**config.mk**
```make
export PLATFORM = ihp-sg13g2
export DESIGN_NAME = async_ring_ctrl_flat
export DESIGN_NICKNAME = d
export VERILOG_FILES = /design/src/rtl/async_ring_ctrl_if.sv /design/src/rtl/async_ring_ctrl.sv /design/src/flat_wrapper.sv
export SDC_FILE = /design/constraint.sdc
export NUM_CORES = 1
export LEC_CHECK = 0
export ABC_AREA = 1
export BUFFER_PORTS_ARGS = -buffer_cell sg13g2_buf_2
export CAP_MARGIN = 40
export CORE_MARGIN = 24
export CORE_UTILIZATION = 44
export DETAILED_ROUTE_END_ITERATION = 8
export GPL_ROUTABILITY_DRIVEN = 1
export SLEW_MARGIN = 40
export SYNTH_ARGS = -nofsm -noshare
export SYNTH_HDL_FRONTEND = slang
export SYNTH_SLANG_ARGS = --single-unit
```
**constraint.sdc**
```tcl
create_clock -name clk -period 3.1 [get_ports clk]
set_input_delay 0.31 -clock clk [delete_from_list [all_inputs] [get_ports clk]]
set_output_delay 0.31 -clock clk [all_outputs]
set_load 0.02 [all_outputs]
```
**src/rtl/async_ring_ctrl_if.sv**
```systemverilog
// -----------------------------------------------------------------------------
// async_ring_ctrl_if
//
// Bundles the host-side control/status of the ring sequencer together with the
// 4-phase request/acknowledge pair that runs into the self-timed pipeline.
//
// Signals
//   start        host -> ctrl   single-cycle pulse, begins a run when idle
//   num_tokens   host -> ctrl   tokens to launch, sampled on accepted start
//   ring_ack     pipe -> ctrl   asynchronous acknowledge from pipeline output
//   ring_req     ctrl -> pipe   registered request into pipeline input
//   busy         ctrl -> host   high while a run is in progress
//   done         ctrl -> host   single-cycle pulse at run end
//   err          ctrl -> host   sticky error flag
//   tokens_done  ctrl -> host   completed tokens in current/last run
//   total_cycles ctrl -> host   busy cycles of current/last run, saturating
//   max_lat      ctrl -> host   worst per-token round trip, saturating
//
// Modports
//   slave  : the sequencer itself
//   master : the environment (host registers plus pipeline)
// -----------------------------------------------------------------------------
interface async_ring_ctrl_if #(
  parameter int CNT_W = 16
) ();

  logic             start;
  logic [CNT_W-1:0] num_tokens;
  logic             ring_req;
  logic             ring_ack;
  logic             busy;
  logic             done;
  logic             err;
  logic [CNT_W-1:0] tokens_done;
  logic [CNT_W-1:0] total_cycles;
  logic [CNT_W-1:0] max_lat;

  modport slave (
    input  start,
    input  num_tokens,
    input  ring_ack,
    output ring_req,
    output busy,
    output done,
    output err,
    output tokens_done,
    output total_cycles,
    output max_lat
  );

  modport master (
    output start,
    output num_tokens,
    output ring_ack,
    input  ring_req,
    input  busy,
    input  done,
    input  err,
    input  tokens_done,
    input  total_cycles,
    input  max_lat
  );

endinterface

```
**src/rtl/async_ring_ctrl.sv**
```systemverilog
// -----------------------------------------------------------------------------
// async_ring_ctrl
//
// Synchronous sequencer for the self-timed inverter-chain pipeline. On an
// accepted start it launches num_tokens tokens through a 4-phase
// return-to-zero handshake (req up, ack up, req down, ack down), synchronising
// the pipeline acknowledge into the clk domain first. It reports the number of
// completed tokens, total busy cycles and the worst per-token round trip.
//
// Parameters
//   SYNC_STAGES  flops in the ring_ack synchroniser (values below 2 use 2)
//   CNT_W        width of the token count and every cycle counter
//   TIMEOUT      cycles a handshake phase may last before the run aborts
//
// Ports
//   clk    system clock
//   rst_n  asynchronous active-low reset
//   bus    async_ring_ctrl_if.slave (host control/status + ring handshake)
// -----------------------------------------------------------------------------
module async_ring_ctrl #(
  parameter int SYNC_STAGES = 2,
  parameter int CNT_W       = 16,
  parameter int TIMEOUT     = 1023
) (
  input  logic              clk,
  input  logic              rst_n,
  async_ring_ctrl_if.slave  bus
);

  // A single flop gives no metastability settling time, so the chain never
  // gets shorter than two stages.
  localparam int SYNC_N = (SYNC_STAGES < 2) ? 2 : SYNC_STAGES;

  // The phase counter starts at 0 on entry, so its last permitted value is
  // TIMEOUT-1; a phase therefore lasts at most TIMEOUT cycles.
  localparam logic [CNT_W-1:0] PHASE_LAST = CNT_W'(TIMEOUT - 1);

  typedef enum logic [1:0] {
    ST_IDLE,
    ST_RISE,
    ST_FALL,
    ST_FIN
  } state_t;

  state_t           state;
  logic [SYNC_N-1:0] sync_q;
  logic             ack_s;

  logic             ring_req_q;
  logic             busy_q;
  logic             done_q;
  logic             err_q;
  logic [CNT_W-1:0] tokens_done_q;
  logic [CNT_W-1:0] total_cycles_q;
  logic [CNT_W-1:0] max_lat_q;

  logic [CNT_W-1:0] target;     // token count latched on accepted start
  logic [CNT_W-1:0] phase_cnt;  // cycles spent in the current state
  logic [CNT_W-1:0] tok_cnt;    // cycles spent on the current token

  logic [CNT_W:0]   next_done;  // one bit wider so the compare cannot wrap
  logic             more_tokens;
  logic             phase_expired;

  function automatic logic [CNT_W-1:0] sat_inc(input logic [CNT_W-1:0] v);
    return (&v) ? v : v + 1'b1;
  endfunction

  // ---------------------------------------------------------------------------
  // ring_ack synchroniser. ring_ack is never looked at anywhere else.
  // ---------------------------------------------------------------------------
  // NOTE: sequential state uses non-blocking assignments so every flop in the
  // chain samples the value its neighbour held before the edge.
  always_ff @(posedge clk or negedge rst_n) begin
    if (!rst_n) begin
      sync_q <= '0;
    end else begin
      sync_q <= {sync_q[SYNC_N-2:0], bus.ring_ack};
    end
  end

  assign ack_s = sync_q[SYNC_N-1];

  // ---------------------------------------------------------------------------
  // Small decode feeding the state machine.
  // ---------------------------------------------------------------------------
  assign next_done     = {1'b0, tokens_done_q} + 1'b1;
  assign more_tokens   = next_done < {1'b0, target};
  assign phase_expired = phase_cnt == PHASE_LAST;

  // ---------------------------------------------------------------------------
  // Sequencer. Every output is a flop so the pipeline and the host only ever
  // see glitch-free levels.
  // ---------------------------------------------------------------------------
  always_ff @(posedge clk or negedge rst_n) begin
    if (!rst_n) begin
      state          <= ST_IDLE;
      ring_req_q     <= 1'b0;
      busy_q         <= 1'b0;
      done_q         <= 1'b0;
      err_q          <= 1'b0;
      tokens_done_q  <= '0;
      total_cycles_q <= '0;
      max_lat_q      <= '0;
      target         <= '0;
      phase_cnt      <= '0;
      tok_cnt        <= '0;
    end else begin
      done_q <= 1'b0;

      if (busy_q) begin
        total_cycles_q <= sat_inc(total_cycles_q);
      end

      case (state)
        ST_IDLE: begin
          if (bus.start) begin
            if (ack_s) begin
              // The pipeline still holds a token from an earlier run: refuse
              // to start, leaving the previous results untouched.
              err_q  <= 1'b1;
              done_q <= 1'b1;
            end else begin
              err_q          <= 1'b0;
              busy_q         <= 1'b1;
              tokens_done_q  <= '0;
              total_cycles_q <= '0;
              max_lat_q      <= '0;
              target         <= bus.num_tokens;
              phase_cnt      <= '0;
              tok_cnt        <= CNT_W'(1);
              if (bus.num_tokens == '0) begin
                state <= ST_FIN;
              end else begin
                state      <= ST_RISE;
                ring_req_q <= 1'b1;
              end
            end
          end
        end

        ST_RISE: begin
          tok_cnt <= sat_inc(tok_cnt);
          if (ack_s) begin
            state      <= ST_FALL;
            ring_req_q <= 1'b0;
            phase_cnt  <= '0;
          end else if (phase_expired) begin
            err_q      <= 1'b1;
            ring_req_q <= 1'b0;
            state      <= ST_FIN;
            phase_cnt  <= '0;
          end else begin
            phase_cnt <= phase_cnt + 1'b1;
          end
        end

        ST_FALL: begin
          tok_cnt <= sat_inc(tok_cnt);
          if (!ack_s) begin
            // Handshake complete. tok_cnt already includes this exit cycle.
            tokens_done_q <= next_done[CNT_W-1:0];
            if (tok_cnt > max_lat_q) begin
              max_lat_q <= tok_cnt;
            end
            phase_cnt <= '0;
            if (more_tokens) begin
              state      <= ST_RISE;
              ring_req_q <= 1'b1;
              tok_cnt    <= CNT_W'(1);
            end else begin
              state <= ST_FIN;
            end
          end else if (phase_expired) begin
            err_q     <= 1'b1;
            state     <= ST_FIN;
            phase_cnt <= '0;
          end else begin
            phase_cnt <= phase_cnt + 1'b1;
          end
        end

        ST_FIN: begin
          ring_req_q <= 1'b0;
          done_q     <= 1'b1;
          busy_q     <= 1'b0;
          phase_cnt  <= '0;
          state      <= ST_IDLE;
        end

        default: begin
          state      <= ST_IDLE;
          ring_req_q <= 1'b0;
          busy_q     <= 1'b0;
        end
      endcase
    end
  end

  assign bus.ring_req     = ring_req_q;
  assign bus.busy         = busy_q;
  assign bus.done         = done_q;
  assign bus.err          = err_q;
  assign bus.tokens_done  = tokens_done_q;
  assign bus.total_cycles = total_cycles_q;
  assign bus.max_lat      = max_lat_q;

endmodule

```
**src/flat_wrapper.sv**
```systemverilog
// flat-port wrapper written by rule: the top's interface ports become plain ports
module async_ring_ctrl_flat 
#(
  parameter int SYNC_STAGES = 2,
  parameter int CNT_W       = 16,
  parameter int TIMEOUT     = 1023
)
  (clk, rst_n, bus_start, bus_num_tokens, bus_ring_ack, bus_ring_req, bus_busy, bus_done, bus_err, bus_tokens_done, bus_total_cycles, bus_max_lat);
  async_ring_ctrl_if #(.CNT_W(CNT_W)) bus_i ();
  input  logic clk;
  input  logic rst_n;
  input wire logic [$bits(bus_i.start)-1:0] bus_start;
  input wire logic [$bits(bus_i.num_tokens)-1:0] bus_num_tokens;
  input wire logic [$bits(bus_i.ring_ack)-1:0] bus_ring_ack;
  output wire logic [$bits(bus_i.ring_req)-1:0] bus_ring_req;
  output wire logic [$bits(bus_i.busy)-1:0] bus_busy;
  output wire logic [$bits(bus_i.done)-1:0] bus_done;
  output wire logic [$bits(bus_i.err)-1:0] bus_err;
  output wire logic [$bits(bus_i.tokens_done)-1:0] bus_tokens_done;
  output wire logic [$bits(bus_i.total_cycles)-1:0] bus_total_cycles;
  output wire logic [$bits(bus_i.max_lat)-1:0] bus_max_lat;
  assign bus_i.start = bus_start;
  assign bus_i.num_tokens = bus_num_tokens;
  assign bus_i.ring_ack = bus_ring_ack;
  assign bus_ring_req = bus_i.ring_req;
  assign bus_busy = bus_i.busy;
  assign bus_done = bus_i.done;
  assign bus_err = bus_i.err;
  assign bus_tokens_done = bus_i.tokens_done;
  assign bus_total_cycles = bus_i.total_cycles;
  assign bus_max_lat = bus_i.max_lat;
  async_ring_ctrl #(.SYNC_STAGES(SYNC_STAGES), .CNT_W(CNT_W), .TIMEOUT(TIMEOUT)) u_core (.clk(clk), .rst_n(rst_n), .bus(bus_i));
endmodule
```
==> flow_summary.html, run 1 <==
<table>
<tr><th>Metric</th><th>Value</th></tr>
<tr><th colspan="2">Pwr</th></tr>
<tr><td>Leakage power summed over all cells</td><td>roughly 770 nW</td></tr>
<tr><td>Power density normalized to cell area</td><td>364 nW/µm²</td></tr>
<tr><td>IR Drop Worst-Case VDD</td><td>0.00500 V</td></tr>
<tr><th colspan="2">Setup path</th></tr>
<tr><td>CP arrival</td><td>2660 ps</td></tr>
<tr><td>Top cell family by delay on the critical path</td><td>simple AND/OR/NAND/NOR gates</td></tr>
<tr><td>Worst Setup Path Type</td><td>reg2reg</td></tr>
<tr><td>Stages on the worst setup path</td><td>17</td></tr>
<tr><td>Last element of the critical path</td><td>u_core.tok_cnt[4]</td></tr>
<tr><td>Highest-delay cell along the critical path</td><td>sg13g2_dfrbpq_1</td></tr>
<tr><td>Worst path required time</td><td>3280 ps</td></tr>
<tr><td>Sort of element at the start of the critical path</td><td>register</td></tr>
<tr><td>Cells traversed along the worst timing path</td><td>nand3_1 -&gt; nor2_2 -&gt; nand3_1 -&gt; nor2_2 -&gt; nand3_1 -&gt; nor2_2 -&gt; nand4_1 -&gt; nand3b_1 -&gt; xnor2_1 -&gt; a22oi_1 -&gt; nand2_1 -&gt; nand2_2 -&gt; nand2_2 -&gt; nand2_2 -&gt; buf_1 -&gt; nand2_1 -&gt; nand2_1</td></tr>
<tr><td>Worst flop-to-flop path startpoint</td><td>u_core.bus.tokens_done[0]</td></tr>
<tr><td>Maximum cell stage delay along the critical path</td><td>260 ps</td></tr>
<tr><td>Register-to-register path setup slack</td><td>roughly 610 ps</td></tr>
<tr><td>Kind of end point of the critical path</td><td>register</td></tr>
<tr><td>Worst reg2reg endpoint</td><td>u_core.tok_cnt[4]</td></tr>
<tr><td>Worst Path Buf+Inv</td><td>1</td></tr>
<tr><td>Crit path from</td><td>u_core.bus.tokens_done[0]</td></tr>
<tr><td>Logic depth of the worst register-to-register path</td><td>17</td></tr>
<tr><td>CP max FO</td><td>8</td></tr>
<tr><th colspan="2">Detailed routing</th></tr>
<tr><td>Pre-antenna DRT Iters</td><td>4</td></tr>
<tr><td>Number of DRC markers in iteration 0</td><td>232</td></tr>
<tr><td>Wire per inst</td><td>23.6 µm</td></tr>
<tr><td>Via count</td><td>5,041</td></tr>
<tr><td>Overall routed net length</td><td>20,100 µm</td></tr>
<tr><td>Metal3 WL</td><td>9190 µm</td></tr>
<tr><td>Top metal layer carrying routed signals</td><td>Metal4</td></tr>
<tr><td>Count of antenna-violating nets left after detailed routing</td><td>0</td></tr>
<tr><td>Length of routed Metal4 wiring</td><td>between 300 and 400 µm</td></tr>
<tr><td>Avg Vias per Cell</td><td>~5.9</td></tr>
<tr><td>Number of remaining DRC errors</td><td>0</td></tr>
<tr><td>DRT Metal2 WL</td><td>between 10,000 and 15,000 µm</td></tr>
<tr><th colspan="2">Timing</th></tr>
<tr><td>Share of the clock period used by the worst path after layout</td><td>0.802</td></tr>
<tr><td>Actual slew at the worst max-slew pin</td><td>281 ps</td></tr>
<tr><td>Final setup violation count</td><td>0</td></tr>
<tr><td>Post-route minimum period</td><td>2490 ps</td></tr>
<tr><td>Relative slew slack</td><td>0.888</td></tr>
<tr><td>Hold violation total from the final report</td><td>0</td></tr>
<tr><td>Number of max-fanout violations in the final report</td><td>1</td></tr>
<tr><td>Fmax</td><td>402 MHz</td></tr>
<tr><td>Setup repair after global routing missed its margin</td><td>no</td></tr>
<tr><td>Count of final max-slew check failures</td><td>0</td></tr>
<tr><td>Final-layout setup total negative slack</td><td>0 ps</td></tr>
<tr><td>Post-Route Skew</td><td>between 10 and 15 ps</td></tr>
<tr><td>Crit path setup slack, layout</td><td>just over 600 ps</td></tr>
<tr><th colspan="2">Yosys</th></tr>
<tr><td>Post-Synthesis Cells</td><td>742</td></tr>
<tr><td>Biggest area consumer among synthesized cells</td><td>sg13g2_dfrbpq_1</td></tr>
<tr><td>Count of distinct cell types in the synthesized netlist</td><td>31</td></tr>
<tr><td>Combined area of all synthesized cells</td><td>10,400 µm²</td></tr>
<tr><td>Nets in the synthesized netlist</td><td>762</td></tr>
<tr><td>Number of warnings issued by yosys</td><td>1</td></tr>
<tr><td>Main area contributors after synthesis</td><td>sg13g2_dfrbpq_1 49%, sg13g2_nand2_1 9.2%, sg13g2_o21ai_1 6.5%</td></tr>
<tr><td>Mean instance size in the synthesized netlist</td><td>14.1 µm²</td></tr>
<tr><td>Total of flip-flops plus latches after synthesis</td><td>104</td></tr>
<tr><td>List of most frequent post-synthesis cells</td><td>132 x sg13g2_nand2_1, 111 x sg13g2_inv_1, 104 x sg13g2_dfrbpq_1, 88 x sg13g2_nor2_1, 75 x sg13g2_o21ai_1</td></tr>
<tr><td>Main synth FF type</td><td>sg13g2_dfrbpq_1</td></tr>
<tr><td>Leading cell type by number of instances after synthesis</td><td>sg13g2_nand2_1</td></tr>
<tr><td>Synth top area share</td><td>0.488</td></tr>
<tr><td>Share of the yosys chip area belonging to registers</td><td>0.488</td></tr>
<tr><th colspan="2">Global route</th></tr>
<tr><td>Maximum number of pins on one net before global-route repair</td><td>17</td></tr>
<tr><td>Initial antenna violation count</td><td>0</td></tr>
<tr><td>Overall track demand over capacity in global routing</td><td>0.0660</td></tr>
<tr><td>Global-route wire length before repair</td><td>32,000 µm</td></tr>
<tr><td>Vias in the first global route</td><td>5,046</td></tr>
<tr><td>GRT overflow</td><td>0</td></tr>
<tr><th colspan="2">Place</th></tr>
<tr><td>Standard cell area after detailed placement</td><td>11,100 µm²</td></tr>
<tr><td>Number of port buffers</td><td>71</td></tr>
<tr><td>Detailed Place HPWL</td><td>15,900 µm</td></tr>
<tr><td>Post-Place Worst Slack</td><td>636 ps</td></tr>
<tr><td>Routability congestion estimate</td><td>0.529</td></tr>
<tr><th colspan="2">Finish</th></tr>
<tr><td>Share of post-route cells with drive strength above 1</td><td>0.151</td></tr>
<tr><td>Finished layout cell area</td><td>around 12,000 µm²</td></tr>
<tr><td>Fill cells</td><td>1,359</td></tr>
<tr><td>Area delta synth-&gt;final</td><td>14.3%</td></tr>
<tr><td>Fin nets</td><td>866</td></tr>
<tr><td>Count of antenna diodes in the layout</td><td>0</td></tr>
<tr><th colspan="2">CTS</th></tr>
<tr><td>Post-CTS setup-driven buffer insertion count</td><td>0</td></tr>
<tr><td>Hold-fix buffers, CTS</td><td>0</td></tr>
<tr><td>TritonCTS clock tree</td><td>done</td></tr>
<tr><td>Level count of the clock H-tree</td><td>4</td></tr>
<tr><td>CTS root buf</td><td>sg13g2_buf_8</td></tr>
<tr><td>Clock Latency Late Sink</td><td>310 ps</td></tr>
<tr><td>TritonCTS Buffers</td><td>17</td></tr>
<tr><td>Resized cells post-CTS</td><td>0</td></tr>
<tr><td>Maximum buffer depth of the clock tree</td><td>2</td></tr>
<tr><td>Clock transition time at the flip-flop clock pins of the worst setup and hold paths</td><td>30 ps</td></tr>
<tr><td>Clock sink count</td><td>104</td></tr>
<tr><th colspan="2">Die</th></tr>
<tr><td>Area of the core region</td><td>23,200 µm²</td></tr>
<tr><td>Tap cell count</td><td>0</td></tr>
<tr><td>Row count</td><td>40</td></tr>
<tr><td>Top-Level Pins</td><td>72</td></tr>
<tr><td>Overall die area</td><td>40,800 µm²</td></tr>
<tr><td>Starting density of the core</td><td>0.450</td></tr>
<tr><td>Die X</td><td>between 200 and 250 µm</td></tr>
<tr><td>Die Height</td><td>202 µm</td></tr>
<tr><th colspan="2">Worst hold path</th></tr>
<tr><td>Type of the most critical hold path</td><td>in2reg</td></tr>
<tr><td>Hold path cells</td><td>1</td></tr>
<tr><th colspan="2">Run status</th></tr>
<tr><td>Failing checks</td><td>fanout limit</td></tr>
<tr><td>Run status</td><td>finished with violations</td></tr>
<tr><th colspan="2">Job</th></tr>
<tr><td>Max Cap Violations</td><td>0</td></tr>
</table>
-- where the power goes --
part	total [W]	internal [W]	switching, W
sequential	0.00229	0.00215	0.000134
combinational	0.000871	0.000312	0.000559
clock	0.00118	0.000781	0.000403
total	0.00434	0.00325	0.00110
-- metal layers --
metal   GRT usage  vias up
Metal5          0        -
Metal3      0.108       68
Metal4   0.000319        0
Metal1          -     2683
Metal2      0.161     2290
-- layout make-up --
class	instances	area [µm²]	share of cell area
inverters	115	633	0.0531
multi-input cells	505	4530	0.380
repair buffers	103	878	0.0736
flip-flops and latches	104	5090	0.427
clock buffers	17	749	0.0628
clock inverters	8	43.5	0.00365
-- per-stage QoR --
step | utilization | hold WS (ps) | std cells | power [W]
after global routing | 0.514 | 29.8 | 852 | 0.00455
after global placement | 0.480 | 188 | 827 | 0.00315
after floorplan | - | 184 | 742 | 0.00291
final | 0.514 | 89.4 | 852 | 0.00434
after CTS | 0.514 | 77.4 | 852 | 0.00438
after detailed placement | 0.480 | 187 | 827 | 0.00318
-- cells by family after synthesis --
family                 after synthesis  synth area share
AND/OR/NAND/NOR                    345             0.276
XOR/XNOR                            14            0.0195
multiplexers                         8            0.0139
buffers and inverters              133            0.0779
AO/OA/AOI/OAI                      138             0.125
flip-flops                         104             0.488
-- registers in the layout, summed over array words and instances, names as in the netlist --
register,flops
u_core.sync_q,2
u_core.phase_cnt,16
u_core.bus.done,1
u_core.tok_cnt,16
u_core.bus.max_lat,16
u_core.bus.total_cycles,16
u_core.bus.err,1
u_core.bus.ring_req,1
u_core.bus.busy,1
u_core.bus.tokens_done,16
u_core.target,16
u_core.state,2
-- worst min path at each step --
| stage | start | endpoint | slack [ps] |
|---|---|---|---|
| after detailed placement | u_core.sync_q[0] | u_core.sync_q[1] | 190 |
| after global routing | bus_ring_ack | u_core.sync_q[0] | 30 |
| after floorplan | u_core.sync_q[0] | u_core.sync_q[1] | 180 |
| final | bus_ring_ack | u_core.sync_q[0] | 90 |
| after global placement | u_core.sync_q[0] | u_core.sync_q[1] | 190 |
| after CTS | bus_ring_ack | u_core.sync_q[0] | 80 |
-- layout by cell type (no fill, tap or decap) --
cell type and count:
sg13g2_a221oi_1 4, sg13g2_a22oi_1 7, sg13g2_nand3_1 19, sg13g2_mux2_1 8, sg13g2_nand3b_1 6, sg13g2_and3_1 4
sg13g2_nor3_1 21, sg13g2_nand2_1 132, sg13g2_nor2_1 88, sg13g2_xnor2_1 12, sg13g2_a21o_1 4, sg13g2_nor4_1 13
sg13g2_and4_1 1, sg13g2_xor2_1 2, sg13g2_buf_16 16, sg13g2_buf_8 1, sg13g2_nor2_2 10, sg13g2_nor2b_1 6
sg13g2_dfrbpq_1 104, sg13g2_nand2b_1 10, sg13g2_and2_1 3, sg13g2_nand2_2 24, sg13g2_inv_2 4, sg13g2_inv_1 119
sg13g2_o21ai_1 75, sg13g2_buf_2 72, sg13g2_nor3_2 2, sg13g2_nand4_1 6, sg13g2_buf_1 31, sg13g2_a21oi_1 48
Note: power is estimated with default switching activity, not from simulation.
==> run 2, diff against run 1 <==
Clock period 3.1 ns to 2.53 ns, I/O delays scaled along.
==> run 2 against run 1 <==
The flow still finishes with violations (fanout limit). Wire length up 0.25%. Sequential share of layout area is 0.46 points lower. Non-clock buffer count grew 14. Register-to-register slack got worse by 340 ps. Hold slack worse by 46 ps. Maximum frequency grew 10%. Sequential cell count did not move. Worst setup slack lost 340 ps. Via count grew 2.7%. Combinational power increased by 30%. Power grew 24%. Critical endpoint is now u_core.tok_cnt[15]. Largest power group unchanged.
==> flow_summary.html, run 2 (synthesized netlist as in run 1, its figures left out) <==
<table>
<tr><th>Metric</th><th>Value</th></tr>
<tr><th colspan="2">Timing</th></tr>
<tr><td>Setup repair after global routing missed its margin</td><td>no</td></tr>
<tr><td>Fmax</td><td>443 MHz</td></tr>
<tr><td>Final-layout setup total negative slack</td><td>0 ps</td></tr>
<tr><td>Count of final max-slew check failures</td><td>0</td></tr>
<tr><td>Number of max-fanout violations in the final report</td><td>1</td></tr>
<tr><td>Relative slew slack</td><td>0.876</td></tr>
<tr><td>Actual slew at the worst max-slew pin</td><td>310 ps</td></tr>
<tr><td>Final setup violation count</td><td>0</td></tr>
<tr><td>Share of the clock period used by the worst path after layout</td><td>0.892</td></tr>
<tr><td>Post-route minimum period</td><td>2260 ps</td></tr>
<tr><td>Final worst hold slack</td><td>43.2 ps</td></tr>
<tr><td>Post-Route Skew</td><td>18.7 ps</td></tr>
<tr><td>Hold violation total from the final report</td><td>0</td></tr>
<tr><th colspan="2">Die</th></tr>
<tr><td>Die X</td><td>about 200 µm</td></tr>
<tr><td>Area of the core region</td><td>23,200 µm²</td></tr>
<tr><td>Starting density of the core</td><td>0.450</td></tr>
<tr><td>Overall die area</td><td>40,800 µm²</td></tr>
<tr><td>Top-Level Pins</td><td>72</td></tr>
<tr><td>Tap cell count</td><td>0</td></tr>
<tr><td>Row count</td><td>40</td></tr>
<tr><td>Die Height</td><td>202 µm</td></tr>
<tr><th colspan="2">Global route</th></tr>
<tr><td>Initial antenna violation count</td><td>0</td></tr>
<tr><td>Global-route wire length before repair</td><td>32,500 µm</td></tr>
<tr><td>Vias in the first global route</td><td>5,164</td></tr>
<tr><td>GRT overflow</td><td>0</td></tr>
<tr><td>Overall track demand over capacity in global routing</td><td>0.0665</td></tr>
<tr><td>Maximum number of pins on one net before global-route repair</td><td>17</td></tr>
<tr><th colspan="2">Setup path</th></tr>
<tr><td>Worst Setup Path Type</td><td>reg2reg</td></tr>
<tr><td>Kind of end point of the critical path</td><td>register</td></tr>
<tr><td>Worst reg2reg endpoint</td><td>u_core.tok_cnt[15]</td></tr>
<tr><td>Worst path required time</td><td>2710 ps</td></tr>
<tr><td>Logic depth of the worst register-to-register path</td><td>18</td></tr>
<tr><td>CP max FO</td><td>6</td></tr>
<tr><td>CP arrival</td><td>2430 ps</td></tr>
<tr><td>Worst flop-to-flop path startpoint</td><td>u_core.bus.tokens_done[1]</td></tr>
<tr><td>Register-to-register path setup slack</td><td>270 ps</td></tr>
<tr><td>Sort of element at the start of the critical path</td><td>register</td></tr>
<tr><th colspan="2">Finish</th></tr>
<tr><td>Fin nets</td><td>880</td></tr>
<tr><td>Multi-input logic area</td><td>4540 µm²</td></tr>
<tr><td>Post-layout util</td><td>0.519</td></tr>
<tr><td>Count of antenna diodes in the layout</td><td>0</td></tr>
<tr><td>Fill cells</td><td>1,362</td></tr>
<tr><td>Area used by sequential logic in the layout</td><td>5090 µm²</td></tr>
<tr><td>Share of post-route cells with drive strength above 1</td><td>0.152</td></tr>
<tr><td>Most common cell after layout, fill and taps aside</td><td>sg13g2_nand2_1</td></tr>
<tr><td>Area delta synth-&gt;final</td><td>15.5%</td></tr>
<tr><td>Leading cell types in the layout, fill and taps excluded</td><td>132 x sg13g2_nand2_1, 119 x sg13g2_inv_1, 104 x sg13g2_dfrbpq_1</td></tr>
<tr><th colspan="2">Detailed routing</th></tr>
<tr><td>DRT Metal2 WL</td><td>about 10,000 µm</td></tr>
<tr><td>Metal3 WL</td><td>9060 µm</td></tr>
<tr><td>Pre-antenna DRT Iters</td><td>4</td></tr>
<tr><td>Number of DRC markers in iteration 0</td><td>244</td></tr>
<tr><td>Wire per inst</td><td>23.3 µm</td></tr>
<tr><td>Avg Vias per Cell</td><td>5.98</td></tr>
<tr><td>Overall routed net length</td><td>20,100 µm</td></tr>
<tr><td>Via count</td><td>5,175</td></tr>
<tr><td>Length of routed Metal4 wiring</td><td>674 µm</td></tr>
<tr><td>Number of remaining DRC errors</td><td>0</td></tr>
<tr><td>Count of antenna-violating nets left after detailed routing</td><td>0</td></tr>
<tr><th colspan="2">CTS</th></tr>
<tr><td>Clock sink count</td><td>104</td></tr>
<tr><td>CTS root buf</td><td>sg13g2_buf_8</td></tr>
<tr><td>Clock Latency Late Sink</td><td>310 ps</td></tr>
<tr><td>TritonCTS Buffers</td><td>17</td></tr>
<tr><td>Level count of the clock H-tree</td><td>4</td></tr>
<tr><td>Maximum buffer depth of the clock tree</td><td>2</td></tr>
<tr><td>TritonCTS clock tree</td><td>done</td></tr>
<tr><td>Clock transition time at the flip-flop clock pins of the worst setup and hold paths</td><td>30 ps</td></tr>
<tr><th colspan="2">Pwr</th></tr>
<tr><td>Psw</td><td>roughly 0.0014 W</td></tr>
<tr><td>IR Drop Worst-Case VDD</td><td>between 0.005 and 0.006 V</td></tr>
<tr><td>Power density normalized to cell area</td><td>445 nW/µm²</td></tr>
<tr><td>Leakage power summed over all cells</td><td>755 nW</td></tr>
<tr><td>Relative contribution of the clock network to total power</td><td>0.269</td></tr>
<tr><td>Internal power contribution</td><td>~0.0040 W</td></tr>
<tr><td>Switching share of power</td><td>0.252</td></tr>
<tr><td>Sequential group share of total power</td><td>0.521</td></tr>
<tr><td>Proportion of power drawn by combinational gates</td><td>0.210</td></tr>
<tr><th colspan="2">Worst hold path</th></tr>
<tr><td>Hold path cells</td><td>1</td></tr>
<tr><td>Startpoint of the most critical hold path</td><td>bus_ring_ack</td></tr>
<tr><td>Type of the most critical hold path</td><td>in2reg</td></tr>
<tr><td>Worst hold path endpoint</td><td>u_core.sync_q[0]</td></tr>
<tr><th colspan="2">Run status</th></tr>
<tr><td>Run status</td><td>finished with violations</td></tr>
<tr><td>Failing checks</td><td>fanout limit</td></tr>
<tr><th colspan="2">Place</th></tr>
<tr><td>Number of port buffers</td><td>71</td></tr>
<tr><td>Routability congestion estimate</td><td>0.530</td></tr>
<tr><td>Detailed Place HPWL</td><td>around 16,000 µm</td></tr>
<tr><th colspan="2">Job</th></tr>
<tr><td>Max Cap Violations</td><td>0</td></tr>
</table>
[run 2: worst max-delay path by stage]
stage | slack (ps) | cells after the start | start | end
floorplan | 480 | 18 | u_core.bus.tokens_done[0] | u_core.tok_cnt[11]
global placement | 300 | 14 | u_core.tok_cnt[15] | u_core.bus.max_lat[3]
detailed placement | 200 | 19 | u_core.bus.tokens_done[1] | u_core.tok_cnt[3]
CTS | 180 | 19 | u_core.bus.tokens_done[1] | u_core.tok_cnt[3]
global route | 10 | 20 | u_core.bus.tokens_done[1] | u_core.tok_cnt[2]
finish | 270 | 18 | u_core.bus.tokens_done[1] | u_core.tok_cnt[15]
[run 2: metrics by stage]
| step | std cells | area, µm² | total power (W) | setup WS, ps |
|---|---|---|---|---|
| after floorplan | 742 | 10400 | 0.00357 | 484 |
| after global placement | 832 | 11200 | 0.00390 | 300 |
| after detailed placement | 832 | 11200 | 0.00392 | 195 |
| after CTS | 857 | 12000 | 0.00539 | 178 |
| after global routing | 866 | 12100 | 0.00563 | 13.5 |
| final | 866 | 12100 | 0.00537 | 274 |
[run 2: power by group through the flow]
stage               registers, W  logic, W  clock network (W)
floorplan                0.00282  0.000743                  0
global placement         0.00281   0.00109                  0
detailed placement       0.00281   0.00111                  0
CTS                      0.00279   0.00112            0.00148
global route             0.00282   0.00127            0.00154
finish                   0.00280   0.00113            0.00145
[run 2: final cells by class]
type | count | area share
clock buffers | 17 | 0.0621
flip-flops and latches | 104 | 0.422
inverters | 115 | 0.0525
clock inverters | 8 | 0.00361
multi-input cells | 505 | 0.376
repair buffers | 117 | 0.0832
[run 2: worst max-delay path, cell delays in order, from the launching register on]
cell and delay, ps:
sg13g2_dfrbpq_1 230, sg13g2_nand3_1 180, sg13g2_nor2_2 90, sg13g2_nand3_1 150, sg13g2_nor2_2 110, sg13g2_nand3_1 120
sg13g2_nor2_2 100, sg13g2_nand4_1 100, sg13g2_buf_2 110, sg13g2_nand3b_1 180, sg13g2_xnor2_1 150, sg13g2_a22oi_1 90
sg13g2_nand2_1 80, sg13g2_nand2_2 40, sg13g2_nand2_2 80, sg13g2_nand2_2 100, sg13g2_buf_1 110, sg13g2_nand2_1 60
sg13g2_nand2_1 30
[run 2: timing repair]
| action | CTS | global route |
|---|---|---|
| endpoints found under the setup margin | 0 | 15 |
| hold buffers | 0 | 0 |
| gates resized for setup | 0 | 1 |
| setup buffers | 0 | 9 |
[run 2: per-layer routing]
metal | share of wire | vias up | GRT usage
Metal5 | 0 | - | 0
Metal4 | 0.033 | 0 | 0.00149
Metal3 | 0.45 | 129 | 0.109
Metal2 | 0.52 | 2317 | 0.161
Metal1 | - | 2729 | -
==> run 3, diff against run 2 <==
Settings changed: BUFFER_PORTS_ARGS -buffer_cell sg13g2_buf_2 to -buffer_cell sg13g2_buf_4.
==> run 3 against run 2 <==
The flow still finishes with violations (fanout limit). Hold slack lost 2.8 ps. Register-to-register slack lost 50 ps. Clock-buffer cell count is the same. Utilization grew 1.8 points. Maximum frequency shrank 2.1%. First-iteration DRC count grew 32%. Wire length is essentially flat. Via count shrank 0.77%. Clock power is essentially flat. Global-route usage is essentially flat. Power grew 0.67%. Largest power group unchanged. Highest routed layer is now Metal5.
==> flow_summary.html, run 3 (synthesized netlist as in run 1, its figures left out) <==
<table>
<tr><th>Metric</th><th>Value</th></tr>
<tr><th colspan="2">Pwr</th></tr>
<tr><td>Switching share of power</td><td>0.249</td></tr>
<tr><td>Leakage power summed over all cells</td><td>between 700 and 800 nW</td></tr>
<tr><td>Power consumption</td><td>0.00540 W</td></tr>
<tr><td>IR Drop Worst-Case VDD</td><td>0.00456 V</td></tr>
<tr><td>Power density normalized to cell area</td><td>~430 nW/µm²</td></tr>
<tr><td>Internal power contribution</td><td>0.00406 W</td></tr>
<tr><td>Psw</td><td>0.00135 W</td></tr>
<tr><td>Sequential group share of total power</td><td>0.518</td></tr>
<tr><td>Proportion of power drawn by combinational gates</td><td>0.213</td></tr>
<tr><td>Relative contribution of the clock network to total power</td><td>0.269</td></tr>
<tr><th colspan="2">Timing</th></tr>
<tr><td>Crit path setup slack, layout</td><td>225 ps</td></tr>
<tr><td>Relative slew slack</td><td>0.867</td></tr>
<tr><td>Share of the clock period used by the worst path after layout</td><td>0.911</td></tr>
<tr><td>Post-Route Skew</td><td>28.7 ps</td></tr>
<tr><td>Post-route minimum period</td><td>about 2300 ps</td></tr>
<tr><td>Actual slew at the worst max-slew pin</td><td>332 ps</td></tr>
<tr><td>Fmax</td><td>434 MHz</td></tr>
<tr><td>Number of max-fanout violations in the final report</td><td>1</td></tr>
<tr><td>Count of final max-slew check failures</td><td>0</td></tr>
<tr><td>Final-layout setup total negative slack</td><td>0 ps</td></tr>
<tr><td>Final setup violation count</td><td>0</td></tr>
<tr><td>Hold violation total from the final report</td><td>0</td></tr>
<tr><td>Setup repair after global routing missed its margin</td><td>yes</td></tr>
<tr><th colspan="2">Worst hold path</th></tr>
<tr><td>Type of the most critical hold path</td><td>in2reg</td></tr>
<tr><td>Hold path cells</td><td>1</td></tr>
<tr><td>Startpoint of the most critical hold path</td><td>bus_ring_ack</td></tr>
<tr><td>Worst hold path endpoint</td><td>u_core.sync_q[0]</td></tr>
<tr><th colspan="2">Finish</th></tr>
<tr><td>Most common cell after layout, fill and taps aside</td><td>sg13g2_nand2_1</td></tr>
<tr><td>Leading cell types in the layout, fill and taps excluded</td><td>132 x sg13g2_nand2_1, 119 x sg13g2_inv_1, 103 x sg13g2_dfrbpq_1</td></tr>
<tr><td>Post-layout util</td><td>0.537</td></tr>
<tr><td>Share of post-route cells with drive strength above 1</td><td>0.152</td></tr>
<tr><td>Fill cells</td><td>1,313</td></tr>
<tr><td>Area delta synth-&gt;final</td><td>19.5%</td></tr>
<tr><td>Count of antenna diodes in the layout</td><td>0</td></tr>
<tr><td>Fin nets</td><td>about 890</td></tr>
<tr><td>Finished layout cell area</td><td>between 10,000 and 15,000 µm²</td></tr>
<tr><th colspan="2">Die</th></tr>
<tr><td>Tap cell count</td><td>0</td></tr>
<tr><td>Starting density of the core</td><td>0.450</td></tr>
<tr><td>Top-Level Pins</td><td>a little over 70</td></tr>
<tr><td>Die X</td><td>202 µm</td></tr>
<tr><td>Die Height</td><td>202 µm</td></tr>
<tr><td>Overall die area</td><td>40,800 µm²</td></tr>
<tr><td>Area of the core region</td><td>23,200 µm²</td></tr>
<tr><td>Row count</td><td>40</td></tr>
<tr><th colspan="2">Setup path</th></tr>
<tr><td>Worst Setup Path Type</td><td>reg2reg</td></tr>
<tr><td>CP max FO</td><td>8</td></tr>
<tr><td>Sort of element at the start of the critical path</td><td>register</td></tr>
<tr><td>Kind of end point of the critical path</td><td>register</td></tr>
<tr><td>Worst flop-to-flop path startpoint</td><td>u_core.bus.tokens_done[2]</td></tr>
<tr><td>CP arrival</td><td>2480 ps</td></tr>
<tr><td>Highest-delay cell along the critical path</td><td>sg13g2_dfrbpq_1</td></tr>
<tr><td>Register-to-register path setup slack</td><td>approximately 220 ps</td></tr>
<tr><td>Logic depth of the worst register-to-register path</td><td>17</td></tr>
<tr><td>Worst Path Buf+Inv</td><td>1</td></tr>
<tr><td>Cells traversed along the worst timing path</td><td>nand3_1 -&gt; nor2_2 -&gt; nand3_1 -&gt; nor2_2 -&gt; nand3_1 -&gt; nor2_2 -&gt; nand4_1 -&gt; nand3b_1 -&gt; xnor2_1 -&gt; a22oi_1 -&gt; nand2_1 -&gt; nand2_2 -&gt; nand2_2 -&gt; nand2_2 -&gt; buf_4 -&gt; nand2_1 -&gt; nand2_1</td></tr>
<tr><td>Worst path required time</td><td>around 2700 ps</td></tr>
<tr><td>Maximum cell stage delay along the critical path</td><td>210 ps</td></tr>
<tr><td>Top cell family by delay on the critical path</td><td>simple AND/OR/NAND/NOR gates</td></tr>
<tr><td>Worst reg2reg endpoint</td><td>u_core.tok_cnt[15]</td></tr>
<tr><th colspan="2">Detailed routing</th></tr>
<tr><td>Number of DRC markers in iteration 0</td><td>322</td></tr>
<tr><td>Count of antenna-violating nets left after detailed routing</td><td>0</td></tr>
<tr><td>Wire per inst</td><td>23.1 µm</td></tr>
<tr><td>Pre-antenna DRT Iters</td><td>4</td></tr>
<tr><td>Number of remaining DRC errors</td><td>0</td></tr>
<tr><td>Via count</td><td>5,135</td></tr>
<tr><td>Avg Vias per Cell</td><td>5.90</td></tr>
<tr><td>Overall routed net length</td><td>20,200 µm</td></tr>
<tr><th colspan="2">CTS</th></tr>
<tr><td>TritonCTS Buffers</td><td>17</td></tr>
<tr><td>TritonCTS clock tree</td><td>done</td></tr>
<tr><td>CTS root buf</td><td>sg13g2_buf_8</td></tr>
<tr><td>Level count of the clock H-tree</td><td>4</td></tr>
<tr><td>Hold-fix buffers, CTS</td><td>0</td></tr>
<tr><td>Maximum buffer depth of the clock tree</td><td>2</td></tr>
<tr><td>Clock Latency Late Sink</td><td>310 ps</td></tr>
<tr><td>Clock transition time at the flip-flop clock pins of the worst setup and hold paths</td><td>~30 ps</td></tr>
<tr><td>Clock sink count</td><td>104</td></tr>
<tr><th colspan="2">Run status</th></tr>
<tr><td>Run status</td><td>finished with violations</td></tr>
<tr><td>Failing checks</td><td>fanout limit</td></tr>
<tr><th colspan="2">Global route</th></tr>
<tr><td>Global-route wire length before repair</td><td>32,400 µm</td></tr>
<tr><td>Maximum number of pins on one net before global-route repair</td><td>17</td></tr>
<tr><td>Initial antenna violation count</td><td>0</td></tr>
<tr><td>Vias in the first global route</td><td>around 5,200</td></tr>
<tr><td>GRT overflow</td><td>0</td></tr>
<tr><td>Overall track demand over capacity in global routing</td><td>0.0666</td></tr>
<tr><th colspan="2">Job</th></tr>
<tr><td>Max Cap Violations</td><td>0</td></tr>
<tr><th colspan="2">Place</th></tr>
<tr><td>Post-Place Worst Slack</td><td>just under 200 ps</td></tr>
<tr><td>Standard cell area after detailed placement</td><td>11,600 µm²</td></tr>
<tr><td>Routability congestion estimate</td><td>0.524</td></tr>
<tr><td>Number of port buffers</td><td>71</td></tr>
<tr><td>Detailed Place HPWL</td><td>15,900 µm</td></tr>
</table>
## run 3: worst max path at each step
stage	from	to	slack [ps]	cells past startpoint
after detailed placement	u_core.bus.tokens_done[1]	u_core.tok_cnt[15]	200	17
after floorplan	u_core.bus.tokens_done[0]	u_core.tok_cnt[11]	480	18
after global placement	u_core.bus.tokens_done[1]	u_core.tok_cnt[15]	280	17
final	u_core.bus.tokens_done[2]	u_core.tok_cnt[15]	220	17
after global routing	u_core.bus.tokens_done[2]	u_core.tok_cnt[15]	-60	17
after CTS	u_core.bus.tokens_done[1]	u_core.tok_cnt[15]	170	17
## run 3: metrics by stage
step | instances | hold slack [ps]
after global placement | 830 | 187
after detailed placement | 830 | 184
after CTS | 855 | 15.8
after global routing | 871 | 6.94
final | 871 | 40.3
after floorplan | 742 | 184
## run 3: layer usage
| layer | track usage | vias to the layer above | part of all wire | wire length (µm) |
|---|---|---|---|---|
| Metal1 | - | 2734 | - | - |
| Metal2 | 0.158 | 2294 | 0.51 | 10400 |
| Metal3 | 0.112 | 105 | 0.46 | 9260 |
| Metal4 | 0.000850 | 2 | 0.027 | 535 |
| Metal5 | 0 | - | 0.00069 | 14 |
## run 3: timing repair
action | in CTS | in global routing
resized for setup | 0 | 1
setup buffers | 0 | 16
endpoints found under the setup margin | 0 | 15
## run 3: final cells by class
type                       instances  area, µm²  area share
timing repair buffer             122       1420       0.114
sequential                       104       5100       0.409
inverter                         115        633      0.0508
clock inverter                     8       43.5     0.00349
clock buffer                      17        749      0.0601
multi-input combinational        505       4530       0.363
## run 3: power groups by stage
stage / Combinational, W / Sequential (W) / Clock [W]
after floorplan: 0.000743 / 0.00282 / 0
after global placement: 0.00112 / 0.00281 / 0
after detailed placement: 0.00113 / 0.00282 / 0
after CTS: 0.00114 / 0.00280 / 0.00148
after global routing: 0.00130 / 0.00283 / 0.00155
final: 0.00115 / 0.00280 / 0.00145
